**src/rtl/sim_event_pkg.sv**
```systemverilog
`default_nettype none
// +-----------------------------------------------------------------------+
// | Module      : sim_event_pkg                                           |
// | Description : Shared modes, channel states and event record for the   |
// |               simulation event counter family.                        |
// | Revision    : 1.0 - initial release                                   |
// +-----------------------------------------------------------------------+
package sim_event_pkg;

  // Channel modes; an event's kind is the mode of the channel that raised it
  localparam logic [1:0] MODE_OFF    = 2'd0;
  localparam logic [1:0] MODE_STOP   = 2'd1;
  localparam logic [1:0] MODE_FINISH = 2'd2;
  localparam logic [1:0] MODE_RELOAD = 2'd3;

  // Event record fields are sized for the largest supported configuration
  // (16 channels, 32-bit timestamps); narrower instances zero-extend.
  localparam int EVT_CH_MAX_W = 4;
  localparam int EVT_TS_MAX_W = 32;

  typedef enum logic [1:0] {
    CH_IDLE = 2'd0,
    CH_RUN  = 2'd1,
    CH_DONE = 2'd2
  } ch_state_e;

  typedef struct packed {
    logic [EVT_CH_MAX_W-1:0] ch;
    logic [1:0]              kind;
    logic [EVT_TS_MAX_W-1:0] ts;
  } evt_entry_t;

endpackage
`default_nettype wire

```
**src/rtl/sim_event_fifo.sv**
```systemverilog
`default_nettype none
// +-----------------------------------------------------------------------+
// | Module      : sim_event_fifo                                          |
// | Description : First-word-fall-through FIFO; head data is visible      |
// |               whenever o_empty is low. Push on a full FIFO is taken   |
// |               only when a pop happens in the same cycle.              |
// | Revision    : 1.0 - initial release                                   |
// +-----------------------------------------------------------------------+
module sim_event_fifo #(
  parameter int WIDTH = 8,
  parameter int DEPTH = 4,
  localparam int AW = $clog2(DEPTH)
) (
  input  logic             clk,
  input  logic             rst_n,
  input  logic             i_push,
  input  logic [WIDTH-1:0] i_data,
  input  logic             i_pop,
  output logic [WIDTH-1:0] o_data,
  output logic             o_full,
  output logic             o_empty
);

  logic [WIDTH-1:0] r_mem [DEPTH];
  logic [AW:0]      r_wptr;
  logic [AW:0]      r_rptr;
  logic             w_do_push;
  logic             w_do_pop;

  // Pointers carry one extra wrap bit to tell full from empty
  assign o_empty   = (r_wptr == r_rptr);
  assign o_full    = (r_wptr[AW] != r_rptr[AW]) && (r_wptr[AW-1:0] == r_rptr[AW-1:0]);
  assign w_do_pop  = i_pop && !o_empty;
  assign w_do_push = i_push && (!o_full || w_do_pop);
  assign o_data    = r_mem[r_rptr[AW-1:0]];

  // Read/write pointer advance
  always_ff @(posedge clk or negedge rst_n) begin
    if (!rst_n) begin
      r_wptr <= '0;
      r_rptr <= '0;
    end else begin
      if (w_do_push) r_wptr <= r_wptr + 1'b1;
      if (w_do_pop)  r_rptr <= r_rptr + 1'b1;
    end
  end

  // Storage array; contents are don't-care while the slot is unoccupied
  always_ff @(posedge clk) begin
    if (w_do_push) r_mem[r_wptr[AW-1:0]] <= i_data;
  end

endmodule
`default_nettype wire

```
**src/rtl/sim_event_counter.sv**
```systemverilog
`default_nettype none
// +-----------------------------------------------------------------------+
// | Module      : sim_event_counter                                       |
// | Description : Multi-channel terminal counter raising timestamped      |
// |               stop/finish/reload events into an event FIFO; popped    |
// |               events drive stop_req (pulse) and finish_req (sticky).  |
// | Revision    : 1.0 - initial release                                   |
// +-----------------------------------------------------------------------+
module sim_event_counter
  import sim_event_pkg::*;
#(
  parameter int NUM_CH     = 4,
  parameter int CNT_W      = 8,
  parameter int FIFO_DEPTH = 4,
  parameter int TS_W       = 16,
  localparam int CH_W = (NUM_CH > 1) ? $clog2(NUM_CH) : 1
) (
  input  logic                    clk,
  input  logic                    rst_n,
  input  logic                    i_enable,
  input  logic                    i_cfg_we,
  input  logic [CH_W-1:0]         i_cfg_ch,
  input  logic [CNT_W-1:0]        i_cfg_limit,
  input  logic [1:0]              i_cfg_mode,
  output logic [NUM_CH*CNT_W-1:0] o_count,
  output logic [NUM_CH-1:0]       o_done,
  output logic                    o_evt_valid,
  input  logic                    i_evt_ready,
  output logic [CH_W-1:0]         o_evt_ch,
  output logic [1:0]              o_evt_kind,
  output logic [TS_W-1:0]         o_evt_time,
  output logic                    o_overflow,
  output logic                    o_stop_req,
  output logic                    o_finish_req
);

  logic [TS_W-1:0]   r_ts;
  logic              r_overflow;
  logic              r_stop_req;
  logic              r_finish_req;

  logic [NUM_CH-1:0] w_pend;
  logic [NUM_CH-1:0] w_gnt;
  logic [NUM_CH-1:0] w_ovf_set;
  logic [1:0]        w_kind [NUM_CH];
  logic [TS_W-1:0]   w_pts  [NUM_CH];

  logic              w_found;
  logic [CH_W-1:0]   w_gnt_idx;
  logic              w_push;
  logic              w_pop;
  logic              w_full;
  logic              w_empty;
  logic              w_can_push;
  evt_entry_t        w_push_data;
  evt_entry_t        w_head;
  logic              w_unused_head;

  // Free-running timestamp, independent of the count enable
  always_ff @(posedge clk or negedge rst_n) begin
    if (!rst_n) r_ts <= '0;
    else        r_ts <= r_ts + 1'b1;
  end

  for (genvar g = 0; g < NUM_CH; g++) begin : g_ch
    ch_state_e        r_state;
    ch_state_e        w_state_nxt;
    logic [1:0]       r_mode;
    logic [CNT_W-1:0] r_limit;
    logic [CNT_W-1:0] r_cnt;
    logic             r_pend;
    logic [TS_W-1:0]  r_pts;
    logic             w_cfg_sel;
    logic             w_run;
    logic             w_hit;

    // A configuration write to this channel overrides a coincident hit
    assign w_cfg_sel = i_cfg_we && (i_cfg_ch == CH_W'(g));
    assign w_hit     = w_run && i_enable && (r_cnt == r_limit) && !w_cfg_sel;
    // A hit is only lost if the earlier pending event is not leaving this cycle
    assign w_ovf_set[g] = w_hit && r_pend && !w_gnt[g];

    // Channel state register
    always_ff @(posedge clk or negedge rst_n) begin
      if (!rst_n) r_state <= CH_IDLE;
      else        r_state <= w_state_nxt;
    end

    // Channel next state: configure, or complete a one-shot on its hit
    always_comb begin
      w_state_nxt = r_state;
      if (w_cfg_sel)
        w_state_nxt = (i_cfg_mode != MODE_OFF) ? CH_RUN : CH_IDLE;
      else if (w_hit && (r_mode != MODE_RELOAD))
        w_state_nxt = CH_DONE;
    end

    // Channel state decode
    always_comb begin
      w_run     = (r_state == CH_RUN);
      o_done[g] = (r_state == CH_DONE);
    end

    // Configuration, counting and pending-event capture
    always_ff @(posedge clk or negedge rst_n) begin
      if (!rst_n) begin
        r_mode  <= MODE_OFF;
        r_limit <= '0;
        r_cnt   <= '0;
        r_pend  <= 1'b0;
        r_pts   <= '0;
      end else if (w_cfg_sel) begin
        r_mode  <= i_cfg_mode;
        r_limit <= i_cfg_limit;
        r_cnt   <= '0;
        r_pend  <= 1'b0;
      end else begin
        if (w_run && i_enable) begin
          if (r_cnt != r_limit)          r_cnt <= r_cnt + 1'b1;
          else if (r_mode == MODE_RELOAD) r_cnt <= '0;
        end
        if (w_hit) begin
          if (!r_pend || w_gnt[g]) begin
            r_pend <= 1'b1;
            r_pts  <= r_ts;
          end
        end else if (w_gnt[g]) begin
          r_pend <= 1'b0;
        end
      end
    end

    assign w_pend[g]                  = r_pend;
    assign w_kind[g]                  = r_mode;
    assign w_pts[g]                   = r_pts;
    assign o_count[g*CNT_W +: CNT_W]  = r_cnt;
  end

  assign w_pop      = !w_empty && i_evt_ready;
  assign w_can_push = !w_full || w_pop;

  // Fixed-priority arbiter: lowest-index pending channel wins the single push slot
  always_comb begin
    w_found   = 1'b0;
    w_gnt_idx = '0;
    for (int i = 0; i < NUM_CH; i++) begin
      if (w_pend[i] && !w_found) begin
        w_found   = 1'b1;
        w_gnt_idx = CH_W'(i);
      end
    end
    w_push = w_found && w_can_push;
    w_gnt  = w_push ? (NUM_CH'(1) << w_gnt_idx) : '0;
  end

  // Event record for the granted channel
  always_comb begin
    w_push_data      = '0;
    w_push_data.ch   = EVT_CH_MAX_W'(w_gnt_idx);
    w_push_data.kind = w_kind[w_gnt_idx];
    w_push_data.ts   = EVT_TS_MAX_W'(w_pts[w_gnt_idx]);
  end

  sim_event_fifo #(
    .WIDTH ($bits(evt_entry_t)),
    .DEPTH (FIFO_DEPTH)
  ) u_fifo (
    .clk     (clk),
    .rst_n   (rst_n),
    .i_push  (w_push),
    .i_data  (w_push_data),
    .i_pop   (w_pop),
    .o_data  (w_head),
    .o_full  (w_full),
    .o_empty (w_empty)
  );

  // Upper record bits are unused in narrower configurations
  assign w_unused_head = ^w_head;

  // Sticky overflow and request outputs driven by popped events
  always_ff @(posedge clk or negedge rst_n) begin
    if (!rst_n) begin
      r_overflow   <= 1'b0;
      r_stop_req   <= 1'b0;
      r_finish_req <= 1'b0;
    end else begin
      r_overflow <= r_overflow | (|w_ovf_set);
      r_stop_req <= w_pop && (w_head.kind == MODE_STOP);
      if (w_pop && (w_head.kind == MODE_FINISH)) r_finish_req <= 1'b1;
    end
  end

  // Head fields read as zero while the FIFO is empty
  assign o_evt_valid  = !w_empty;
  assign o_evt_ch     = w_empty ? '0 : w_head.ch[CH_W-1:0];
  assign o_evt_kind   = w_empty ? '0 : w_head.kind;
  assign o_evt_time   = w_empty ? '0 : w_head.ts[TS_W-1:0];
  assign o_overflow   = r_overflow;
  assign o_stop_req   = r_stop_req;
  assign o_finish_req = r_finish_req;

endmodule
`default_nettype wire

```
**config.mk**
```make
export PLATFORM = ihp-sg13g2
export DESIGN_NAME = sim_event_counter
export DESIGN_NICKNAME = d
export VERILOG_FILES = /design/src/rtl/sim_event_pkg.sv /design/src/rtl/sim_event_fifo.sv /design/src/rtl/sim_event_counter.sv
export SDC_FILE = /design/constraint.sdc
export NUM_CORES = 1
export LEC_CHECK = 0
export BUFFER_PORTS_ARGS = -buffer_cell sg13g2_buf_2
export CORE_MARGIN = 30
export CORE_UTILIZATION = 65
export DETAILED_ROUTE_END_ITERATION = 16
export HOLD_SLACK_MARGIN = 0.1
export PLACE_DENSITY_LB_ADDON = 0.08
export SETUP_SLACK_MARGIN = 0.4
export SLEW_MARGIN = 20
export SYNTH_ARGS = -nofsm -noshare
export SYNTH_HDL_FRONTEND = slang
export SYNTH_HIERARCHICAL = 1
export SYNTH_SLANG_ARGS = --single-unit
```
**constraint.sdc**
```tcl
create_clock -name clk -period 2.6 [get_ports clk]
set_input_delay 0.26 -clock clk [delete_from_list [all_inputs] [get_ports clk]]
set_output_delay 0.26 -clock clk [all_outputs]
set_load 0.02 [all_outputs]
```
==> results.rst, run 1 <==
.. list-table::
   :header-rows: 1

   * - Metric
     - Value
   * - Mean Syn Cell Area
     - 22.03 µm²
   * - All-Layer GR Usage
     - 7.658%
   * - Kind of path behind the tightest hold check
     - primary input to flip-flop
   * - Largest delay share family, worst path
     - simple AND/OR/NAND/NOR gates
   * - Minimum period implied by the final worst setup slack
     - 2116 ps
   * - Num CTS Buffers
     - 41
   * - Cell count after synthesis
     - 1,045
   * - H-tree levels
     - 3
   * - Die extent in x
     - 248.2 µm
   * - Setup Viol. Count Final
     - 0
   * - Sequential share of power
     - 55.3%
   * - CP bufs+invs
     - 2
   * - Slew Limit Fails
     - 0
   * - Total half-perimeter wirelength after legalization and detailed placement
     - 27,040 µm
   * - Internal power summed over all cells
     - 8.941 mW
   * - Worst setup SP type
     - flip-flop
   * - Via count of the first global-routing pass
     - 8,288
   * - Die outline height
     - 248.2 µm
   * - Layout area overhead
     - 9.056%
   * - Highest clock rate
     - 472.6 MHz
   * - Post-route fraction of the period consumed by the critical path
     - 81.39%
   * - Number of primary I/O pins
     - 77
   * - CTS Hold Buffers Added
     - 0
   * - Setup CP Type
     - flip-flop to flip-flop
   * - DRC violations left
     - 0
   * - Max VDD drop
     - 0.007181 V
   * - Metal3 Resource Use GR
     - 11.93%
   * - Clock tree root driver cell
     - sg13g2_buf_8
   * - Largest stage delay, worst path
     - 340 ps
   * - Number of design-rule violations left by the first detailed-router iteration
     - 425
   * - Number of vias in the routed layout
     - 7,708
   * - Slew at the pin with the worst max-slew slack
     - 440.5 ps
   * - Result of the run
     - finished clean
   * - Worst path slowest cell
     - sg13g2_and4_2
   * - Starting utilization of the core area
     - 66.22%
   * - Final routed wire length divided by cell count
     - 29.32 µm
   * - Tapcell count
     - 0
   * - Setup tns final
     - 0 ps
   * - Pins over their fanout limit
     - 0
   * - Kind of capture point of the worst setup path
     - flip-flop
   * - Final hold violation count
     - 0
   * - Row Count
     - 49
   * - Number of sinks on the clock net
     - 253
   * - Gate power share
     - 16.8%
   * - Fraction of power spent switching nets
     - 20.44%
   * - RSZ-0062 raised after global routing
     - false
   * - Ratio of routed vias to standard cells
     - 6.308
   * - Busiest metal layer after global routing
     - Metal2
   * - Net Switching
     - 2.297 mW
   * - First-pass GRT wire length
     - 56,670 µm
   * - MaxCap Viol Count
     - 0
   * - Area enclosed by the die boundary
     - 61,600 µm²
   * - Clock Path Buffers
     - 3
   * - Share of final-layout standard cells stronger than drive strength 1
     - 12.11%
   * - Iteration count of the initial detailed-routing pass
     - 5
   * - Clock slew at reported path FFs
     - 30 ps
   * - Sum of overflow across all layers after global routing
     - 0
   * - Maximum fanout count along the critical path
     - 8
   * - Largest net degree at the start of global routing
     - 9
   * - Arrival time reported for the critical path endpoint
     - 2280 ps
   * - Placeable core area
     - 34,760 µm²
   * - Required time worst endpoint
     - 2760 ps
   * - Routed Antenna Nets
     - 0
   * - Gpl congestion
     - 0.5149
   * - Leakage Power
     - 776.9 nW
   * - Insertion delay to the later sink of the worst-skew pair
     - 290 ps
   * - Ordered list of cells on the worst path
     - xnor2_1 -> nand3b_1 -> inv_1 -> nand2b_1 -> and2_1 -> a21oi_1 -> and4_2 -> buf_2 -> mux2_1
   * - Clock network fraction of total power
     - 28.0%
   * - Post-detailed-routing wire length
     - 35,830 µm
   * - Metal2 Usage GRT
     - 19.50%
   * - Net count of the finished layout
     - 1,240
   * - Clock tree from TritonCTS
     - done
   * - Post-route clock skew
     - 5.740 ps
   * - Number of buffers added on ports
     - 76
   * - Number of diodes added for antenna fixing
     - 0
   * - Cell area after synthesis
     - 23,020 µm²
   * - Total of warnings raised by yosys
     - 4
   * - Relative slew margins
     - 82.43%
   * - Grt Metal4 use
     - 0%
   * - Total power divided by cell area
     - 447.7 nW/µm²
   * - Total power draw
     - 11.24 mW
   * - Number of antenna violations at the first check in global routing
     - 0
## power by group through the flow
stage,logic [mW],clock network [mW],registers [mW]
after CTS,1.88,3.17,6.21
final,1.88,3.14,6.21
after floorplan,1.70,0,6.18
after global placement,1.84,0,6.24
after detailed placement,1.88,0,6.25
after global routing,2.06,3.30,6.27
## stage by stage
| step | hold slack [ps] | instance area [µm²] | setup slack, ps | instances | util (%) |
|---|---|---|---|---|---|
| 2_1_floorplan | 263.7 | 23590 | 910.2 | 1124 | - |
| 3_3_place_gp | 278.6 | 23340 | 597.3 | 1175 | 67.15 |
| 3_5_place_dp | 281.4 | 23340 | 458.1 | 1175 | 67.15 |
| 4_1_cts | 170.5 | 25030 | 437.1 | 1217 | 72.01 |
| 5_1_grt | 167.9 | 25100 | 331.1 | 1222 | 72.22 |
| 6_report | 197.8 | 25100 | 483.9 | 1222 | 72.22 |
## state kept, by name, summed over array words and instances (netlist names)
signal,flops
g_ch.r_pend,4
u_fifo/r_rptr,3
g_ch.r_pts,64
g_ch.r_mode,8
o_stop_req,1
o_overflow,1
g_ch.r_cnt,32
o_finish_req,1
g_ch.r_limit,32
u_fifo/r_mem,80
g_ch.r_state,8
u_fifo/r_wptr,3
r_ts,16
## final timing paths
path / cells after the start / startpoint / slack, ps / to
setup / recovery: 9 / u_fifo/r_rptr[0] / 480 / u_fifo/r_mem[1][1]
hold / removal: 2 / i_cfg_mode[0] / 200 / g_ch[0].r_mode[0]
setup reg to reg: 9 / u_fifo/r_rptr[0] / 480 / u_fifo/r_mem[1][1]
hold reg to reg: 1 / u_fifo/r_wptr[2] / 300 / u_fifo/r_wptr[2]
max in group asynchronous: 4 / rst_n / 1660 / g_ch[0].r_cnt[3]
min in group asynchronous: 2 / rst_n / 400 / g_ch[0].r_pts[13]
## what timing repair did
| item | in CTS | in global routing |
|---|---|---|
| gates resized for setup | 0 | 8 |
| endpoints found under the setup margin | 0 | 75 |
| setup buffers | 0 | 5 |
## layout make-up
cell class	instances	area [µm²]
Clock buffer	42	1687
Inverter	18	97.98
Fill cell	1466	9658
Tie cell	80	580.6
Multi-Input combinational cell	659	8938
Sequential cell	253	12390
Timing Repair Buffer	170	1406
## layout by cell type, fill, tap and decap left out, types with 2 or more instances in the layout
master	count
sg13g2_mux2_1	209
sg13g2_nand4_1	21
sg13g2_xnor2_1	49
sg13g2_o21ai_1	52
sg13g2_nor3_2	7
sg13g2_nand2_1	67
sg13g2_and4_1	6
sg13g2_a22oi_1	17
sg13g2_nor4_2	2
sg13g2_buf_1	84
sg13g2_dfrbpq_1	253
sg13g2_nor2b_1	29
sg13g2_a21o_1	7
sg13g2_and3_1	5
sg13g2_nand3_1	17
sg13g2_and2_1	23
sg13g2_tiehi	80
sg13g2_nor3_1	18
sg13g2_mux4_1	20
sg13g2_mux2_2	6
sg13g2_buf_8	10
sg13g2_buf_2	83
sg13g2_xor2_1	7
sg13g2_and4_2	2
sg13g2_nand3b_1	9
sg13g2_a21oi_1	38
sg13g2_buf_16	32
sg13g2_buf_4	3
sg13g2_or2_1	5
sg13g2_inv_1	18
sg13g2_nor2_1	30
sg13g2_nand2b_1	8
## metal layers
layer | vias up | wire length (µm)
Metal3 | 110 | 15660
Metal4 | 4 | 520
Metal5 | - | 4
Metal2 | 3478 | 19640
Metal1 | 4116 | -
Power figures use the tool's default switching activity.
==> run 2, diff against run 1 <==
--- a/config.mk
+++ b/config.mk
@@ -7,7 +7,7 @@
 export LEC_CHECK = 0
 export BUFFER_PORTS_ARGS = -buffer_cell sg13g2_buf_2
 export CORE_MARGIN = 30
-export CORE_UTILIZATION = 65
+export CORE_UTILIZATION = 56
 export DETAILED_ROUTE_END_ITERATION = 16
 export HOLD_SLACK_MARGIN = 0.1
 export PLACE_DENSITY_LB_ADDON = 0.08
==> constraint.sdc (replaced) <==
create_clock -name clk -period 1.7 [get_ports clk]
set_input_delay 0.17 -clock clk [delete_from_list [all_inputs] [get_ports clk]]
set_output_delay 0.17 -clock clk [all_outputs]
set_load 0.02 [all_outputs]
==> run 2 against run 1 <==
Net effect: cell count grew 7.6%; non-clock buffer count grew 93; combinational power grew 87%; final area grew 6.9%; critical path type unchanged; critical endpoint is now u_fifo/r_mem[0][15]; highest routed layer is now Metal4.
==> results.rst, run 2 (synthesis gave the netlist of run 1 again) <==
.. list-table::
   :header-rows: 1

   * - Metric
     - Value
   * - WL Metal2
     - 20,710 µm
   * - Ordered list of cells on the worst path
     - xnor2_1 -> nand3b_1 -> inv_1 -> nand2b_2 -> buf_2 -> inv_4 -> inv_4 -> nand4_1 -> buf_4 -> nand4_1 -> buf_2 -> buf_8 -> buf_16 -> mux2_1
   * - Gate power share
     - 19.8%
   * - Number of diodes added for antenna fixing
     - 0
   * - Number of sinks on the clock net
     - 253
   * - Placeable core area
     - 40,480 µm²
   * - Number of flip-flops in the largest register
     - 80
   * - Worst setup slack for register-to-register paths
     - 60 ps
   * - Via count of the first global-routing pass
     - 8,641
   * - MaxCap Viol Count
     - 0
   * - Worst-case hold slack
     - 122.2 ps
   * - Internal power summed over all cells
     - 14.08 mW
   * - Relative slew margins
     - 85.66%
   * - Die extent in x
     - 262.7 µm
   * - Fraction of power spent switching nets
     - 20.70%
   * - Number of buffers added on ports
     - 76
   * - DRC violations left
     - 0
   * - Sequential share of power
     - 53.1%
   * - Clock network fraction of total power
     - 27.2%
   * - Setup Viol. Count Final
     - 0
   * - Post-detailed-routing wire length
     - 37,930 µm
   * - Die outline height
     - 262.7 µm
   * - Clock tree root driver cell
     - sg13g2_buf_8
   * - Share of final-layout standard cells stronger than drive strength 1
     - 18.63%
   * - Slew Limit Fails
     - 0
   * - Final hold violation count
     - 0
   * - Insertion delay to the later sink of the worst-skew pair
     - 290 ps
   * - Metal4 wire length
     - 459 µm
   * - Pins over their fanout limit
     - 0
   * - Clock Path Buffers
     - 3
   * - Number of instances on the worst hold path
     - 2
   * - Clock slew at reported path FFs
     - 30 ps
   * - Net Switching
     - 3.676 mW
   * - Final Cell Area
     - 26,840 µm²
   * - Length of routed Metal3 wiring
     - 16,760 µm
   * - Row Count
     - 53
   * - Final standard cell count with taps included and fillers excluded
     - 1,315
   * - Worst path slowest cell
     - sg13g2_dfrbpq_2
   * - Min setup slack post-route
     - 56.80 ps
   * - Most frequent standard cell in the layout excluding fill and tap cells
     - sg13g2_dfrbpq_1
   * - Iteration count of the initial detailed-routing pass
     - 4
   * - Num CTS Buffers
     - 41
   * - Placed Cells
     - 1,212
   * - Starting utilization of the core area
     - 56.86%
   * - H-tree levels
     - 3
   * - Total power divided by cell area
     - 661.7 nW/µm²
   * - Required time worst endpoint
     - 1860 ps
   * - Tapcell count
     - 0
   * - Total half-perimeter wirelength after legalization and detailed placement
     - 28,070 µm
   * - Setup CP Type
     - flip-flop to flip-flop
   * - Post-route fraction of the period consumed by the critical path
     - 96.66%
   * - Largest net degree at the start of global routing
     - 9
   * - Net count of the finished layout
     - 1,333
   * - Number of vias in the routed layout
     - 8,045
   * - Most used cells in the layout excluding fill and tap cells
     - sg13g2_dfrbpq_1, sg13g2_mux2_1, sg13g2_buf_1
   * - Highest clock rate
     - 608.6 MHz
   * - Area enclosed by the die boundary
     - 69,030 µm²
   * - Kind of path behind the tightest hold check
     - primary input to flip-flop
   * - Routed Antenna Nets
     - 0
   * - Largest stage delay, worst path
     - 190 ps
   * - Max VDD drop
     - 0.01042 V
   * - Number of primary I/O pins
     - 77
   * - Sum of overflow across all layers after global routing
     - 0
   * - First-pass GRT wire length
     - 59,450 µm
   * - Kind of capture point of the worst setup path
     - flip-flop
   * - Result of the run
     - finished clean
   * - Gpl congestion
     - 0.5077
   * - RSZ-0062 raised after global routing
     - true
   * - All-Layer GR Usage
     - 7.192%
   * - Setup slack at placement
     - -21.82 ps
   * - Post-route clock skew
     - 6.722 ps
   * - Maximum fanout count along the critical path
     - 8
   * - Worst setup SP type
     - flip-flop
   * - Cell area after placement
     - 23,850 µm²
   * - Number of design-rule violations left by the first detailed-router iteration
     - 370
   * - Clock tree from TritonCTS
     - done
   * - Leakage Power
     - 1070 nW
   * - Ratio of routed vias to standard cells
     - 6.118
   * - Number of antenna violations at the first check in global routing
     - 0
   * - Final routed wire length divided by cell count
     - 28.85 µm
   * - Arrival time reported for the critical path endpoint
     - 1810 ps
   * - Layout area overhead
     - 16.58%
   * - Slew at the pin with the worst max-slew slack
     - 359.6 ps
   * - Minimum period implied by the final worst setup slack
     - 1643 ps
   * - Logic depth of the worst register-to-register path
     - 14
[run 2: cell types whose count changed in the layout (fill, tap and decap cells not counted), moves of 3 or more]
cell,previous run,this run
sg13g2_dfrbpq_1,253,238
sg13g2_dfrbpq_2,0,15
sg13g2_buf_1,84,110
sg13g2_buf_8,10,42
sg13g2_buf_16,32,42
sg13g2_buf_2,83,105
sg13g2_a21oi_2,0,3
sg13g2_a21oi_1,38,35
[run 2: repair_timing]
item                                    in CTS  in global routing
hold buffers                                 0                  1
pin swaps                                   19                 18
setup buffers                               42                 18
gates resized for setup                     77                 38
endpoints found under the hold margin        0                  1
endpoints found under the setup margin     195                202
gates cloned                                 0                  0
[run 2: layout make-up]
class | instances | area, µm²
clock buffer | 42 | 1687
fill | 1791 | 13650
inverter | 18 | 108.9
multi-input combinational | 659 | 8989
sequential | 253 | 12420
tie | 80 | 580.6
timing repair buffer | 263 | 3048
[run 2: power by group through the flow]
stage               clock [mW]  sequential (mW)  combinational, mW
floorplan                    0             9.46               2.61
global placement             0             9.44               3.04
detailed placement           0             9.46               3.09
CTS                       4.89             9.41               3.43
global route              5.09             9.49               3.82
finish                    4.82             9.42               3.51
[run 2: metrics by stage]
stage | utilization (%) | TNS, ps | total power [mW]
5_1_grt | 66.28 | -960.6 | 18.40
3_5_place_dp | 58.90 | -278.4 | 12.54
6_report | 66.28 | 0 | 17.76
2_1_floorplan | - | 0 | 12.07
4_1_cts | 65.38 | 0 | 17.73
3_3_place_gp | 58.90 | 0 | 12.48
[run 2: routing by layer]
layer	global-route usage, %	share of wire (%)
Metal5	0	0
Metal4	0	1.2
Metal3	11.51	44
Metal2	17.91	55
[run 2: path summary, 6_finish.rpt]
kind | from | to
hold reg to reg | o_finish_req | o_finish_req
max in group asynchronous | rst_n | g_ch[0].r_pts[4]
setup / recovery | u_fifo/r_rptr[0] | u_fifo/r_mem[0][15]
hold / removal | i_cfg_mode[0] | g_ch[1].r_mode[0]
setup reg to reg | u_fifo/r_rptr[0] | u_fifo/r_mem[0][15]
min in group asynchronous | rst_n | g_ch[3].r_cnt[4]
[run 2: critical path, delay by kind of cell (launching register included)]
kind	cells	cell delay, ps
buffers and inverters	8	600
and+or+nand+nor	4	440
DFF	1	190
muxes	1	150
xor gates and xnor gates	1	120
==> run 3, diff against run 2 <==
==> constraint.sdc (replaced) <==
create_clock -name clk -period 1.41 [get_ports clk]
set_input_delay 0.141 -clock clk [delete_from_list [all_inputs] [get_ports clk]]
set_output_delay 0.141 -clock clk [all_outputs]
set_load 0.02 [all_outputs]
==> run 3 against run 2 <==
Net effect: the run now ends with negative setup slack unresolved; non-clock buffer count rose by 82; cell count up 6.2%; sequential power is 20% higher; power is 25% higher; fmax increased by 5.3%; register-to-register slack worse by 210 ps; global-route usage up 0.13 points; critical path depth down 2; wire length up 2.6%; clock-buffer cell count unchanged; utilization grew 3.3 points; critical endpoint is now u_fifo/r_mem[2][3]; largest cell class unchanged; highest routed layer unchanged.
==> results.rst, run 3 (synthesis gave the netlist of run 1 again) <==
.. list-table::
   :header-rows: 1

   * - Metric
     - Value
   * - Length of routed Metal3 wiring
     - 16,920 µm
   * - Slew Limit Fails
     - 0
   * - Final hold violation count
     - 0
   * - Layout area overhead
     - 22.31%
   * - Final standard cell count with taps included and fillers excluded
     - 1,397
   * - Relative slew margins
     - 87.92%
   * - Cell mode on critical path
     - sg13g2_inv_1
   * - Worst setup SP type
     - flip-flop
   * - Number of design-rule violations left by the first detailed-router iteration
     - 379
   * - Sum of overflow across all layers after global routing
     - 0
   * - Tapcell count
     - 0
   * - Net count of the finished layout
     - 1,415
   * - Pins over their fanout limit
     - 0
   * - Iteration count of the initial detailed-routing pass
     - 4
   * - Row Count
     - 53
   * - Placeable core area
     - 40,480 µm²
   * - Worst path slowest cell
     - sg13g2_dfrbpq_1
   * - Cell area after placement
     - 24,470 µm²
   * - Die extent in x
     - 262.7 µm
   * - CP bufs+invs
     - 6
   * - Leakage Power
     - 1014 nW
   * - Final Cell Area
     - 28,160 µm²
   * - Metal4 wire length
     - 787 µm
   * - Total power draw
     - 22.22 mW
   * - Final routed wire length divided by cell count
     - 27.86 µm
   * - Slew at the pin with the worst max-slew slack
     - 302.9 ps
   * - Clock tree root driver cell
     - sg13g2_buf_8
   * - Clock Path Buffers
     - 3
   * - Post-route clock skew
     - 7.655 ps
   * - Minimum period implied by the final worst setup slack
     - 1560 ps
   * - Die outline height
     - 262.7 µm
   * - Number of buffers added on ports
     - 76
   * - Highest clock rate
     - 641.1 MHz
   * - Via count of the first global-routing pass
     - 8,868
   * - Min setup slack post-route
     - -149.8 ps
   * - All-Layer GR Usage
     - 7.320%
   * - Setup CP Type
     - flip-flop to flip-flop
   * - Ratio of routed vias to standard cells
     - 5.961
   * - Gpl congestion
     - 0.5072
   * - Placed Cells
     - 1,250
   * - RSZ-0062 raised after global routing
     - true
   * - Kind of capture point of the worst setup path
     - flip-flop
   * - Largest net degree at the start of global routing
     - 9
   * - Area enclosed by the die boundary
     - 69,030 µm²
   * - Max VDD drop
     - 0.01838 V
   * - Worst-case hold slack
     - 134.7 ps
   * - Total power divided by cell area
     - 789.1 nW/µm²
   * - Total half-perimeter wirelength after legalization and detailed placement
     - 28,350 µm
   * - Number of antenna violations at the first check in global routing
     - 0
   * - Maximum fanout count along the critical path
     - 5
   * - Starting utilization of the core area
     - 56.86%
   * - Number of sinks on the clock net
     - 253
   * - Clock slew at reported path FFs
     - 20 ps
   * - Clock tree from TritonCTS
     - done
   * - Result of the run
     - finished with violations
   * - Post-route fraction of the period consumed by the critical path
     - 110.6%
   * - Ordered list of cells on the worst path
     - xnor2_1 -> nand3b_1 -> inv_1 -> nand2b_2 -> inv_1 -> inv_1 -> nand4_1 -> buf_2 -> nand4_1 -> buf_4 -> buf_8 -> mux2_1
   * - Setup Viol. Count Final
     - 167
   * - Num CTS Buffers
     - 41
   * - Number of vias in the routed layout
     - 8,328
   * - Number of primary I/O pins
     - 77
   * - Largest stage delay, worst path
     - 190 ps
   * - Failing checks
     - negative setup slack
   * - Arrival time reported for the critical path endpoint
     - 1730 ps
   * - Required time worst endpoint
     - 1580 ps
   * - Number of flip-flops in the largest register
     - 80
   * - Insertion delay to the later sink of the worst-skew pair
     - 290 ps
   * - H-tree levels
     - 3
   * - First-pass GRT wire length
     - 60,630 µm
   * - MaxCap Viol Count
     - 0
   * - Post-detailed-routing wire length
     - 38,920 µm
   * - Setup tns final
     - -15,610 ps
   * - Kind of path behind the tightest hold check
     - primary input to async pin
   * - Number of diodes added for antenna fixing
     - 0
   * - Share of final-layout standard cells stronger than drive strength 1
     - 24.05%
   * - Largest delay share family, worst path
     - buffers and inverters
   * - DRC violations left
     - 0
   * - WL Metal2
     - 21,210 µm
   * - Routed Antenna Nets
     - 0
   * - Most used cells in the layout excluding fill and tap cells
     - sg13g2_mux2_1, sg13g2_dfrbpq_1, sg13g2_buf_1
-- run 3: report_power, final --
group          internal (mW)  switching [mW]
clock network           3.81            2.04
logic                   2.86            2.25
registers               10.9           0.369
total                   17.6            4.66
-- run 3: stage by stage --
stage / setup slack (ps) / utilization [%]
2_1_floorplan: -178.8 / -
3_3_place_gp: -98.72 / 60.42
3_5_place_dp: -147.0 / 60.44
4_1_cts: -117.9 / 67.64
5_1_grt: -266.4 / 69.55
6_report: -149.8 / 69.55
-- run 3: cell type report --
cell class	count	area, µm²
flip-flops and latches	253	12470
fillers	1729	12330
multi-input cells	659	9099
repair buffers	345	4202
clock buffers	42	1687
tie cells	80	580.6
inverters	18	112.5
-- run 3: final timing paths --
check / startpoint / end / slack, ps / depth (start not counted)
max: u_fifo/r_rptr[1] / u_fifo/r_mem[2][3] / -150 / 12
min: rst_n / g_ch[3].r_pts[4] / 130 / 1
max reg2reg: u_fifo/r_rptr[1] / u_fifo/r_mem[2][3] / -150 / 12
min reg2reg: o_finish_req / o_finish_req / 290 / 1
max in group asynchronous: rst_n / g_ch[3].r_limit[0] / 590 / 5
min in group clk: i_cfg_ch[1] / g_ch[0].r_state[1] / 160 / 3
-- run 3: what timing repair did --
item	in CTS	in global routing
pin swaps	36	29
hold buffers	8	2
endpoints found under the hold margin	22	4
setup buffers	56	39
setup endpoints to repair	223	227
gates resized for setup	99	69
-- run 3: worst register-to-register path, stage delays in order (launching register included) --
cell             delay (ps)
sg13g2_dfrbpq_1         190
sg13g2_xnor2_1          110
sg13g2_nand3b_1         130
sg13g2_inv_1             80
sg13g2_nand2b_2         120
sg13g2_inv_1             50
sg13g2_inv_1             40
sg13g2_nand4_1          140
sg13g2_buf_2            130
sg13g2_nand4_1           70
sg13g2_buf_4            130
sg13g2_buf_8             90
sg13g2_mux2_1           160
-- run 3: layer usage --
| metal | global-route usage [%] | vias up | part of all wire (%) |
|---|---|---|---|
| Metal5 | 0 | - | 0 |
| Metal4 | 0.02489 | 0 | 2.0 |
| Metal3 | 11.58 | 107 | 43 |
| Metal2 | 18.37 | 3741 | 54 |
| Metal1 | - | 4480 | - |
